<file path="config.mk">
export PLATFORM = ihp-sg13g2
export DESIGN_NAME = gb_oam_dma
export DESIGN_NICKNAME = d
export VERILOG_FILES = /design/src/rtl/gb_oam_dma.sv
export SDC_FILE = /design/constraint.sdc
export NUM_CORES = 1
export LEC_CHECK = 0
export BUFFER_PORTS_ARGS = -buffer_cell sg13g2_buf_4
export CORE_ASPECT_RATIO = 1.2
export CORE_MARGIN = 22
export CORE_UTILIZATION = 33
export DETAILED_ROUTE_END_ITERATION = 7
export PLACE_DENSITY = 0.57
export SYNTH_ARGS = -nofsm -noshare
export SYNTH_HDL_FRONTEND = slang
export SYNTH_SLANG_ARGS = --single-unit
</file>
<file path="constraint.sdc">
create_clock -name clk -period 1.4 [get_ports clk]
set_clock_uncertainty 0.05 [all_clocks]
set_input_delay 0.07 -clock clk [delete_from_list [all_inputs] [get_ports clk]]
set_output_delay 0.07 -clock clk [all_outputs]
set_load 0.02 [all_outputs]
</file>
<file path="src/rtl/gb_oam_dma.sv">
// OAM DMA bus stage sitting directly behind the core.
// Routes core accesses to external memory, OAM, HRAM or the DMA register,
// and runs the 160-byte OAM copy. While the copy owns the main bus, every
// core access except HRAM and the DMA register reads 8'hFF.
//
// state  | meaning
// -------+--------------------------------------------------------------
// IDLE   | no transfer; the core owns the external bus and the OAM port
// START  | one-cycle setup after a DMA register write
// XFER   | one source read per cycle, idx 0..XFER_LEN-1
module gb_oam_dma #(
    parameter int          XFER_LEN  = 160,
    parameter logic [15:0] HRAM_BASE = 16'hFF80,
    parameter logic [15:0] DMA_REG   = 16'hFF46
) (
    input  logic        clk,
    input  logic        rst,
    input  logic [15:0] cpu_addr,
    input  logic [7:0]  cpu_d_out,
    input  logic        cpu_write,
    output logic [7:0]  cpu_d_in,
    output logic [15:0] mem_addr,
    output logic [7:0]  mem_d_out,
    output logic        mem_write,
    input  logic [7:0]  mem_d_in,
    output logic [7:0]  oam_addr,
    output logic [7:0]  oam_wdata,
    output logic        oam_we,
    input  logic [7:0]  oam_rdata,
    output logic        busy
);

    localparam logic [7:0] LAST_IDX = 8'(XFER_LEN - 1);

    typedef enum logic [1:0] {
        S_IDLE  = 2'd0,
        S_START = 2'd1,
        S_XFER  = 2'd2
    } state_t;

    state_t     r_state;
    state_t     w_next_state;
    logic [7:0] r_idx;
    logic [7:0] w_next_idx;
    logic [7:0] r_dma_src;
    logic       r_wr_valid;
    logic [7:0] r_wr_idx;
    logic [7:0] r_wr_data;
    logic [7:0] r_hram [0:126];

    logic       w_is_dma;
    logic       w_is_hram;
    logic       w_is_oam;
    logic       w_dma_wr;
    logic       w_xfer;
    logic [7:0] w_page;
    logic [6:0] w_hram_off;

    assign w_is_dma   = (cpu_addr == DMA_REG);
    assign w_is_hram  = (cpu_addr >= HRAM_BASE) && (cpu_addr <= 16'hFFFE);
    assign w_is_oam   = (cpu_addr >= 16'hFE00) && (cpu_addr <= 16'hFE9F);
    assign w_dma_wr   = cpu_write && w_is_dma;
    assign w_xfer     = (r_state == S_XFER);
    assign w_hram_off = 7'(cpu_addr - HRAM_BASE);
    // Sources E0..FF mirror the C000-DFFF work RAM, as echo RAM does.
    assign w_page     = (r_dma_src < 8'hE0) ? r_dma_src : (r_dma_src - 8'h20);

    // State register.
    always_ff @(posedge clk) begin
        if (!rst) begin
            r_state <= S_IDLE;
            r_idx   <= 8'h00;
        end else begin
            r_state <= w_next_state;
            r_idx   <= w_next_idx;
        end
    end

    // Next state: a DMA register write restarts from any state.
    always_comb begin
        w_next_state = r_state;
        w_next_idx   = r_idx;
        case (r_state)
            S_IDLE:  w_next_state = S_IDLE;
            S_START: begin
                w_next_state = S_XFER;
                w_next_idx   = 8'h00;
            end
            S_XFER: begin
                if (r_idx == LAST_IDX) begin
                    w_next_state = S_IDLE;
                    w_next_idx   = 8'h00;
                end else begin
                    w_next_idx = r_idx + 8'h01;
                end
            end
            default: begin
                w_next_state = S_IDLE;
                w_next_idx   = 8'h00;
            end
        endcase
        if (w_dma_wr) begin
            w_next_state = S_START;
            w_next_idx   = 8'h00;
        end
    end

    // Source register and the one-deep read->OAM-write pipeline.
    // A read taken in XFER is always committed the next cycle, even when
    // the same cycle restarts the transfer.
    always_ff @(posedge clk) begin
        if (!rst) begin
            r_dma_src  <= 8'h00;
            r_wr_valid <= 1'b0;
            r_wr_idx   <= 8'h00;
            r_wr_data  <= 8'h00;
        end else begin
            if (w_dma_wr) begin
                r_dma_src <= cpu_d_out;
            end
            r_wr_valid <= w_xfer;
            if (w_xfer) begin
                r_wr_idx  <= r_idx;
                r_wr_data <= mem_d_in;
            end
        end
    end

    // HRAM storage; deliberately not cleared by reset.
    always_ff @(posedge clk) begin
        if (rst && cpu_write && w_is_hram) begin
            r_hram[w_hram_off] <= cpu_d_out;
        end
    end

    // Bus routing. Everything is held quiet while reset is asserted.
    always_comb begin
        cpu_d_in  = 8'hFF;
        mem_addr  = 16'h0000;
        mem_d_out = 8'h00;
        mem_write = 1'b0;
        oam_addr  = 8'h00;
        oam_wdata = 8'h00;
        oam_we    = 1'b0;
        busy      = 1'b0;
        if (rst) begin
            busy = (r_state != S_IDLE) || r_wr_valid;
            if (w_xfer) begin
                mem_addr = {w_page, r_idx};
            end
            if (r_wr_valid) begin
                oam_addr  = r_wr_idx;
                oam_wdata = r_wr_data;
                oam_we    = 1'b1;
            end
            if (w_is_dma) begin
                cpu_d_in = r_dma_src;
            end else if (w_is_hram) begin
                cpu_d_in = r_hram[w_hram_off];
            end else if (w_is_oam) begin
                if (!w_xfer && !r_wr_valid) begin
                    oam_addr  = cpu_addr[7:0];
                    oam_wdata = cpu_d_out;
                    oam_we    = cpu_write;
                    cpu_d_in  = oam_rdata;
                end
            end else if (!w_xfer) begin
                mem_addr  = cpu_addr;
                mem_d_out = cpu_d_out;
                mem_write = cpu_write;
                cpu_d_in  = mem_d_in;
            end
        end
    end

endmodule

</file>
==> flow_metrics.env, run 1 <==
export IMPL_insertion_delay_ns=0.44
export IMPL_criticalPathCategory="reg2out"
export IMPL_numCtsBuffers=181
export IMPL_drive_gt1_share_pct=17.1
export IMPL_multi_input_area_um2=36100
export IMPL_wl_per_cell_um=39.1
export IMPL_crit_path_end_kind="primary output"
export IMPL_layout_nets=6406
export IMPL_wl_metal4_um=8130
export IMPL_timing_fmax_ghz=0.405
export IMPL_dr_first_iter_drc_count=2228
export IMPL_grt_remaining_overflow=0
export IMPL_dieArea_um2=331000
export IMPL_use_metal4_pct=0.191
export IMPL_max_cap_violations=0
export IMPL_cts_tree="done"
export IMPL_rsz0062_at_grt="true"
export IMPL_syn_inst=3985
export IMPL_top_usage_layer="Metal2"
export IMPL_fp_row_count=153
export IMPL_dpl_hpwl_um=190000
export IMPL_initial_core_util_pct=33.2
export IMPL_pre_cts_ws_ns=-1.42
export IMPL_power_density_nw_per_um2=588
export IMPL_crit_path_start_kind="flip-flop"
export IMPL_placed_cell_area_um2=113000
export IMPL_routed_wl_metal3_um=112000
export IMPL_hold_violations=0
export IMPL_final_cell_mix="mux2_1 (1207), tiehi (1051), dfrbpq_1 (1047)"
export IMPL_cp_required_ns=1.28
export IMPL_core_area_um2=280000
export IMPL_synth_distinct_cells=37
export IMPL_vias_per_cell=6.00
export IMPL_layout_commonest_cell="mux2_1"
export IMPL_p_leak_nw=10700
export IMPL_peakVddDrop_v=0.0247
export IMPL_use_metal2_pct=23.1
export IMPL_portBuffers=93
export IMPL_grtUsagemetal3_pct=15.7
export IMPL_ys_seq_area_share_pct=55.3
export IMPL_maxSlewHeadroom_pct=82.2
export IMPL_yosys_warnings=1
export IMPL_grt_usage_pct=9.57
export IMPL_worst_path_max_fanout=2
export IMPL_grt_pass1_wl_um=350000
export IMPL_tns_ns=-178.49
export IMPL_path_clk_slew_ns=0.02
export IMPL_grt_pass1_vias=39862
export IMPL_status="finished with violations"
export IMPL_fin_total_pwr_mw=73.2
export IMPL_boundaryPins=94
export IMPL_finalMaxSlewViolations=0
export IMPL_drv_fanout=2
export IMPL_wl_um=249000
export IMPL_min_period_ns=2.47
export IMPL_seqCellArea_um2=51500
export IMPL_setup_slack_ns=-1.07
export IMPL_drc_errors=0
export IMPL_setup_viol=1067
export IMPL_finalInstanceArea_um2=124000
export IMPL_crit_chain="mux4_1, nand2_2, o21ai_1, o21ai_1, buf_4, o21ai_1, nor4_2, a22oi_1, buf_4"
export IMPL_fillers=15881
export IMPL_fin_crit_sh_pct=176
export IMPL_path_common_cell="o21ai_1"
export IMPL_root_buffer="buf_16"
export IMPL_grt_max_degree=17
export IMPL_gp_congestion=0.502
export IMPL_taps=0
export IMPL_syn_area_per_cell_um2=23.4
export IMPL_ys_flop_type="dfrbpq_1"
export IMPL_htreeDepth=5
export IMPL_ys_seq_elements=1051
export IMPL_synthesis_area_um2=93200
export IMPL_violations="fanout limit, setup timing"
export IMPL_tightest_slew_ns=0.446
export IMPL_drtAntennaViolNets=0
export IMPL_critPathMaxStageDelay_ns=0.35
export IMPL_hold_class="in2reg"
export IMPL_antenna_found_initial=3
export IMPL_fp_dieW_um=529
export IMPL_cts_sinks=1051
export IMPL_metal2_length_um=128000
export IMPL_slowest_stage="o21ai_1"
export IMPL_drt_first_pass_iters=5
export IMPL_arrival_ns=2.35
export IMPL_area_delta_synth_final_pct=33.5
export IMPL_vias=38180
export IMPL_cts_buffer_depth=4
export IMPL_dieHeight_um=626
## where the power goes
group          total (mW)  internal [mW]  switching (mW)
Sequential           40.7           40.7         0.00181
Combinational        3.35           1.33            2.02
Clock                29.2           19.3            9.82
Total                73.2           61.4            11.8
## area by class of cell
type                       instances  area share (%)
inverter                          67           0.309
timing repair buffer            1630            16.4
sequential                      1051            41.4
clock buffer                     186            6.78
multi-input combinational       2381            29.0
antenna                            1         0.00437
tie                             1051            6.13
## final timing paths
kind	slack [ns]	cells past startpoint	startpoint	to
max reg2reg	0	9	r_state[0]	r_wr_data[5]
min	0.16	4	mem_d_in[2]	r_wr_data[2]
min reg2reg	0.26	2	r_wr_data[1]	r_wr_data[1]
max	-1.07	9	r_hram[28][1]	cpu_d_in[1]
## metrics by stage
step                      hold slack [ns]  cells  util, %
after detailed placement            0.200   6092     40.2
after global placement              0.198   6090     40.2
after CTS                          0.0230   6331     44.0
after floorplan                     0.118   5035        -
after global routing            0.0000467   6367     44.4
final                               0.162   6367     44.4
## critical path, delay by kind of cell (launching register included)
family / cells / cell delay, ns
AOI/OAI and AO/OA: 4 / 0.80
muxes: 1 / 0.25
DFF: 1 / 0.18
buffers and inverters: 2 / 0.34
and+or+nand+nor: 2 / 0.34
## repair_timing
action / CTS / global route
hold buffers: 24 / 1
setup endpoints to repair: 932 / 755
hold endpoints to repair: 247 / 1
gates cloned: 0 / 0
pin swaps: 69 / 28
setup buffers: 34 / 38
resized for setup: 219 / 96
## per-layer routing
layer	share of wire (%)	vias to the layer above
Metal3	45	858
Metal5	0.12	-
Metal2	52	18277
Metal4	3.3	16
Metal1	-	19029
## registers in the layout, indices dropped and copies added, names as in the netlist
signal      flops
r_wr_valid      1
r_idx           8
r_hram       1016
r_dma_src       8
r_wr_idx        8
r_wr_data       8
r_state         2
## kinds of logic (layout without fill, tap and decap cells)
| kind of cell | count (synthesis) | in the layout | synth area share, % |
|---|---|---|---|
| flip-flops | 1051 | 1051 | 55.3 |
| AND/OR/NAND/NOR | 541 | 541 | 5.25 |
| other | 1 | 1052 | 0.00779 |
| XOR/XNOR | 5 | 5 | 0.0779 |
| multiplexers | 1276 | 1276 | 26.3 |
| buffers and inverters | 552 | 1883 | 6.41 |
| AO/OA/AOI/OAI | 559 | 559 | 6.69 |
## synthesized netlist by cell type (12+ instances only)
master / n / share of area (%)
inv_1: 66 / 0.39
nand3_1: 31 / 0.30
a21o_1: 45 / 0.61
a221oi_1: 118 / 1.8
nand4_1: 20 / 0.23
and4_1: 12 / 0.19
buf_1: 191 / 1.5
buf_8: 58 / 1.5
a21oi_1: 96 / 0.93
mux4_1: 68 / 2.8
dfrbpq_1: 1051 / 55
and2_1: 42 / 0.41
nor2_1: 83 / 0.65
nor2b_1: 26 / 0.25
buf_4: 118 / 1.8
mux2_1: 1208 / 24
nand2_2: 60 / 0.70
buf_2: 116 / 1.1
nand2_1: 152 / 1.2
a22oi_1: 203 / 2.4
or2_1: 18 / 0.18
o21ai_1: 97 / 0.94
nand2b_1: 45 / 0.44
(Power assumes the default switching activity.)
==> inputs of run 2 (changes only) <==
--- a/config.mk
+++ b/config.mk
@@ -5,6 +5,7 @@
 export SDC_FILE = /design/constraint.sdc
 export NUM_CORES = 1
 export LEC_CHECK = 0
+export ABC_AREA = 1
 export BUFFER_PORTS_ARGS = -buffer_cell sg13g2_buf_4
 export CORE_ASPECT_RATIO = 1.2
 export CORE_MARGIN = 22
==> flow_metrics.env, run 2 <==
export IMPL_grt_max_degree=17
export IMPL_root_buffer="buf_16"
export IMPL_violations="fanout limit, setup timing"
export IMPL_wl_metal4_um=11500
export IMPL_yosys_warnings=1
export IMPL_antenna_diode_count=0
export IMPL_final_cell_mix="nand2_1 (1599), o21ai_1 (1344), tiehi (1051)"
export IMPL_syn_area_per_cell_um2=16.3
export IMPL_routed_wl_metal3_um=104000
export IMPL_netlist_area_leader_share_pct=52.1
export IMPL_worst_path_max_fanout=8
export IMPL_top_register="r_hram"
export IMPL_place_inst=8333
export IMPL_cts_sinks=1051
export IMPL_ys_seq_elements=1051
export IMPL_grt_pass1_wl_um=364000
export IMPL_power_density_nw_per_um2=576
export IMPL_arrival_ns=1.88
export IMPL_largest_register_ffs=1016
export IMPL_synthesis_area_um2=98900
export IMPL_numCtsBuffers=181
export IMPL_crit_path_start_kind="input port"
export IMPL_vias_per_cell=5.58
export IMPL_peakVddDrop_v=0.0513
export IMPL_area_delta_synth_final_pct=26.8
export IMPL_core_area_um2=298000
export IMPL_placed_cell_area_um2=115000
export IMPL_boundaryPins=94
export IMPL_synth_distinct_cells=32
export IMPL_fin_total_pwr_mw=72.2
export IMPL_dr_first_iter_drc_count=2712
export IMPL_fillers=18403
export IMPL_vias=47826
export IMPL_taps=0
export IMPL_final_core_utilization_pct=42.1
export IMPL_drt_first_pass_iters=5
export IMPL_setup_slack_ns=-0.601
export IMPL_drtAntennaViolNets=0
export IMPL_rr_worst_depth=12
export IMPL_holdPathEnd="r_dma_src[7]"
export IMPL_p_leak_nw=11500
export IMPL_finalMaxSlewViolations=0
export IMPL_dieArea_um2=350000
export IMPL_worst_hold_slack_ns=0.158
export IMPL_cts_buffer_depth=4
export IMPL_timing_fmax_ghz=0.500
export IMPL_crit_path_end_kind="primary output"
export IMPL_drv_fanout=1
export IMPL_yosys_area_top_type="dfrbpq_1"
export IMPL_max_cap_violations=0
export IMPL_whs_path_depth=4
export IMPL_r2r_end="r_wr_idx[5]"
export IMPL_ys_flop_type="dfrbpq_1"
export IMPL_r2r_start="r_state[1]"
export IMPL_drc_errors=0
export IMPL_pre_cts_ws_ns=-1.02
export IMPL_grt_remaining_overflow=0
export IMPL_seqCellArea_um2=51500
export IMPL_fp_row_count=158
export IMPL_worstHoldStart="cpu_d_out[7]"
export IMPL_tns_ns=-13.31
export IMPL_htreeDepth=5
export IMPL_layout_nets=8612
export IMPL_min_period_ns=2.00
export IMPL_ys_seq_area_share_pct=52.1
export IMPL_hold_violations=0
export IMPL_synth_area_top_cells="dfrbpq_1 (52%), nand2_1 (13%), o21ai_1 (12%), buf_16 (4.1%), buf_8 (4.1%)"
export IMPL_fin_crit_sh_pct=143
export IMPL_dpl_hpwl_um=198000
export IMPL_dieHeight_um=644
export IMPL_initial_core_util_pct=33.2
export IMPL_syn_inst=6072
export IMPL_wl_um=254000
export IMPL_portBuffers=93
export IMPL_setup_viol=55
export IMPL_tightest_slew_ns=0.370
export IMPL_antenna_found_initial=2
export IMPL_grt_pass1_vias=46403
export IMPL_insertion_delay_ns=0.44
export IMPL_finalInstanceArea_um2=125000
export IMPL_path_clk_slew_ns=0.02
export IMPL_criticalPathCategory="in2out"
export IMPL_maxSlewHeadroom_pct=85.2
export IMPL_reg2reg_slack_ns=0.09
export IMPL_drive_gt1_share_pct=18.2
export IMPL_synthTopCellsByCount="nand2_1 (1747), o21ai_1 (1344), dfrbpq_1 (1051), inv_1 (336), nor2_1 (312)"
export IMPL_status="finished with violations"
export IMPL_cts_tree="done"
export IMPL_layout_commonest_cell="nand2_1"
export IMPL_multi_input_area_um2=35200
export IMPL_layout_cells_non_filler=8572
export IMPL_cp_required_ns=1.28
export IMPL_grt_usage_pct=9.15
export IMPL_wl_per_cell_um=29.6
export IMPL_rsz0062_at_grt="true"
export IMPL_gp_congestion=0.486
export IMPL_hold_class="in2reg"
export IMPL_metal2_length_um=138000
export IMPL_fp_dieW_um=544
export IMPL_yosys_cell_count_top_type="nand2_1"
-- run 2: where the power goes --
part / switching, mW / internal, mW
Clock: 9.77 / 19.3
Combinational: 1.63 / 0.798
Sequential: 0.00179 / 40.7
Total: 11.4 / 60.8
-- run 2: final cells by class --
cell class,instances,share of cell area [%]
tie cells,1051,6.08
clock buffers,186,6.73
inverters,351,1.59
multi-input cells,4101,28.0
flip-flops and latches,1051,41.1
repair buffers,1832,16.5
-- run 2: per-layer routing --
layer / vias to the layer above / global-route usage [%] / part of all wire (%)
Metal5: - / 0 / 0.039
Metal1: 24218 / - / -
Metal2: 22275 / 23.6 / 54
Metal3: 1324 / 13.7 / 41
Metal4: 9 / 0.261 / 4.5
-- run 2: worst max-delay path by stage --
stage / start / endpoint / cells past startpoint / slack [ns]
detailed placement: cpu_addr[1] / cpu_d_in[6] / 20 / -1.02
global placement: cpu_addr[1] / cpu_d_in[6] / 21 / -1.05
finish: cpu_addr[0] / cpu_d_in[2] / 18 / -0.60
global route: r_hram[85][2] / cpu_d_in[2] / 11 / -0.82
floorplan: cpu_addr[4] / r_hram[0][0] / 17 / -0.005
CTS: r_hram[84][2] / cpu_d_in[2] / 11 / -0.72
-- run 2: timing repair --
| item | CTS | global route |
|---|---|---|
| endpoints found under the hold margin | 79 | 2 |
| endpoints found under the setup margin | 108 | 221 |
| setup buffers | 29 | 31 |
| gates resized for setup | 280 | 106 |
| pin swaps | 99 | 105 |
| hold buffers | 21 | 2 |
-- run 2: cell families after synthesis --
kind of cell | after synthesis | synth area share [%]
AND/OR/NAND/NOR | 2623 | 20.8
AO/OA/AOI/OAI | 1475 | 13.7
flip-flops | 1051 | 52.1
buffers and inverters | 919 | 13.4
XOR/XNOR | 3 | 0.0440
other | 1 | 0.00734
-- run 2: critical path, stage by stage --
cell	delay, ns
buf_16	0.06
inv_4	0.04
buf_2	0.10
nand2_1	0.08
buf_8	0.11
buf_2	0.10
buf_8	0.10
nor2b_1	0.05
nor2_2	0.06
nand3_1	0.11
o21ai_1	0.34
nand2_1	0.14
nor2_2	0.08
nor2b_2	0.13
nand2_2	0.11
nand2_2	0.05
nand2_2	0.06
buf_8	0.09
==> inputs of run 3 (changes only) <==
--- a/config.mk
+++ b/config.mk
@@ -11,7 +11,10 @@
 export CORE_MARGIN = 22
 export CORE_UTILIZATION = 33
 export DETAILED_ROUTE_END_ITERATION = 7
+export MAX_ROUTING_LAYER = Metal4
 export PLACE_DENSITY = 0.57
+export REMOVE_ABC_BUFFERS = 1
 export SYNTH_ARGS = -nofsm -noshare
 export SYNTH_HDL_FRONTEND = slang
 export SYNTH_SLANG_ARGS = --single-unit
+export TNS_END_PERCENT = 100
==> flow_metrics.env, run 3 (synthesis results as in run 2) <==
export IMPL_r2r_start="r_idx[0]"
export IMPL_finalMaxSlewViolations=0
export IMPL_rr_worst_depth=11
export IMPL_drive_gt1_share_pct=19.6
export IMPL_r2r_end="r_idx[7]"
export IMPL_layout_commonest_cell="nand2_1"
export IMPL_peakVddDrop_v=0.0328
export IMPL_top_register="r_hram"
export IMPL_final_core_utilization_pct=43.1
export IMPL_setup_slack_ns=-0.488
export IMPL_drtAntennaViolNets=0
export IMPL_cts_buffer_depth=4
export IMPL_p_leak_nw=11400
export IMPL_gp_congestion=0.631
export IMPL_dieHeight_um=644
export IMPL_arrival_ns=1.77
export IMPL_boundaryPins=94
export IMPL_rsz0062_at_grt="true"
export IMPL_dpl_hpwl_um=199000
export IMPL_final_cell_mix="nand2_1 (1528), o21ai_1 (1344), tiehi (1051)"
export IMPL_path_clk_slew_ns=0.02
export IMPL_largest_register_ffs=1016
export IMPL_pre_cts_ws_ns=-1.02
export IMPL_cts_sinks=1051
export IMPL_portBuffers=93
export IMPL_status="finished with violations"
export IMPL_grt_pass1_wl_um=369000
export IMPL_grt_pass1_vias=47258
export IMPL_layout_cells_non_filler=8627
export IMPL_place_inst=8313
export IMPL_drc_errors=0
export IMPL_crit_path_end_kind="primary output"
export IMPL_worstHoldStart="mem_d_in[4]"
export IMPL_fin_crit_sh_pct=135
export IMPL_grt_usage_pct=12.8
export IMPL_numCtsBuffers=181
export IMPL_whs_path_depth=4
export IMPL_core_area_um2=298000
export IMPL_tightest_slew_ns=0.562
export IMPL_htreeDepth=5
export IMPL_setup_viol=1050
export IMPL_criticalPathCategory="in2out"
export IMPL_vias=47763
export IMPL_grt_remaining_overflow=0
export IMPL_worst_hold_slack_ns=0.161
export IMPL_timing_fmax_ghz=0.530
export IMPL_cts_tree="done"
export IMPL_power_density_nw_per_um2=564
export IMPL_hold_violations=0
export IMPL_dieArea_um2=350000
export IMPL_fin_total_pwr_mw=72.4
export IMPL_min_period_ns=1.89
export IMPL_crit_path_start_kind="input port"
export IMPL_tns_ns=-96.41
export IMPL_insertion_delay_ns=0.42
export IMPL_initial_core_util_pct=33.2
export IMPL_worst_path_max_fanout=6
export IMPL_cp_required_ns=1.28
export IMPL_wl_per_cell_um=29.9
export IMPL_layout_nets=8665
export IMPL_max_cap_violations=0
export IMPL_reg2reg_slack_ns=0.14
export IMPL_dr_first_iter_drc_count=2728
export IMPL_hold_class="in2reg"
export IMPL_maxSlewHeadroom_pct=77.6
export IMPL_taps=0
export IMPL_vias_per_cell=5.54
export IMPL_violations="fanout limit, setup timing"
export IMPL_fp_row_count=158
export IMPL_area_delta_synth_final_pct=30.0
export IMPL_drt_first_pass_iters=5
export IMPL_antenna_found_initial=5
export IMPL_finalInstanceArea_um2=129000
export IMPL_holdPathEnd="r_wr_data[4]"
export IMPL_wl_um=258000
export IMPL_placed_cell_area_um2=115000
export IMPL_grt_max_degree=17
export IMPL_root_buffer="buf_16"
export IMPL_fp_dieW_um=544
export IMPL_drv_fanout=1
[run 3: power breakdown]
part | internal (mW) | switching [mW]
Sequential | 40.7 | 0.00178
Combinational | 0.876 | 1.66
Clock | 19.3 | 9.86
Total | 60.9 | 11.5
[run 3: layout make-up]
type | count | area, µm²
diodes | 2 | 10.9
inverters | 351 | 2030
repair buffers | 1885 | 23400
clock buffers | 186 | 8440
multi-input cells | 4101 | 35500
tie cells | 1051 | 7630
flip-flops and latches | 1051 | 51500
fillers | 18176 | 170000
[run 3: critical path: stages]
cell and delay, ns:
buf_8 0.07, buf_1 0.10, nor2_2 0.11, nand2_2 0.11
buf_8 0.11, buf_1 0.20, o21ai_1 0.15, nor2_1 0.06
a21oi_1 0.15, nor2_1 0.08, buf_2 0.09, nand2_1 0.04
nand2_1 0.07, nand3_1 0.07, buf_4 0.10, nand2_2 0.05
nand2_2 0.05, buf_8 0.08
[run 3: what timing repair did]
action	in CTS	in global routing
hold buffers	19	0
resized for setup	367	291
setup buffers	77	73
hold endpoints to repair	41	0
pin swaps	123	115
endpoints found under the setup margin	1065	1078
[run 3: how the worst max path moves through the flow]
stage	from	to	slack, ns
floorplan	cpu_addr[0]	r_hram[22][0]	-2.41
detailed placement	cpu_addr[0]	cpu_d_in[0]	-1.02
global route	r_hram[27][3]	cpu_d_in[3]	-0.69
CTS	r_hram[27][3]	cpu_d_in[3]	-0.63
global placement	cpu_addr[0]	cpu_d_in[0]	-1.10
finish	cpu_addr[1]	cpu_d_in[3]	-0.49
[run 3: per-layer routing]
metal | track usage, % | up-vias | wire length, µm
Metal1 | - | 24356 | -
Metal2 | 22.9 | 22178 | 135000
Metal3 | 14.5 | 1229 | 111000
Metal4 | 0.473 | 0 | 12700
Metal5 | - | - | 0
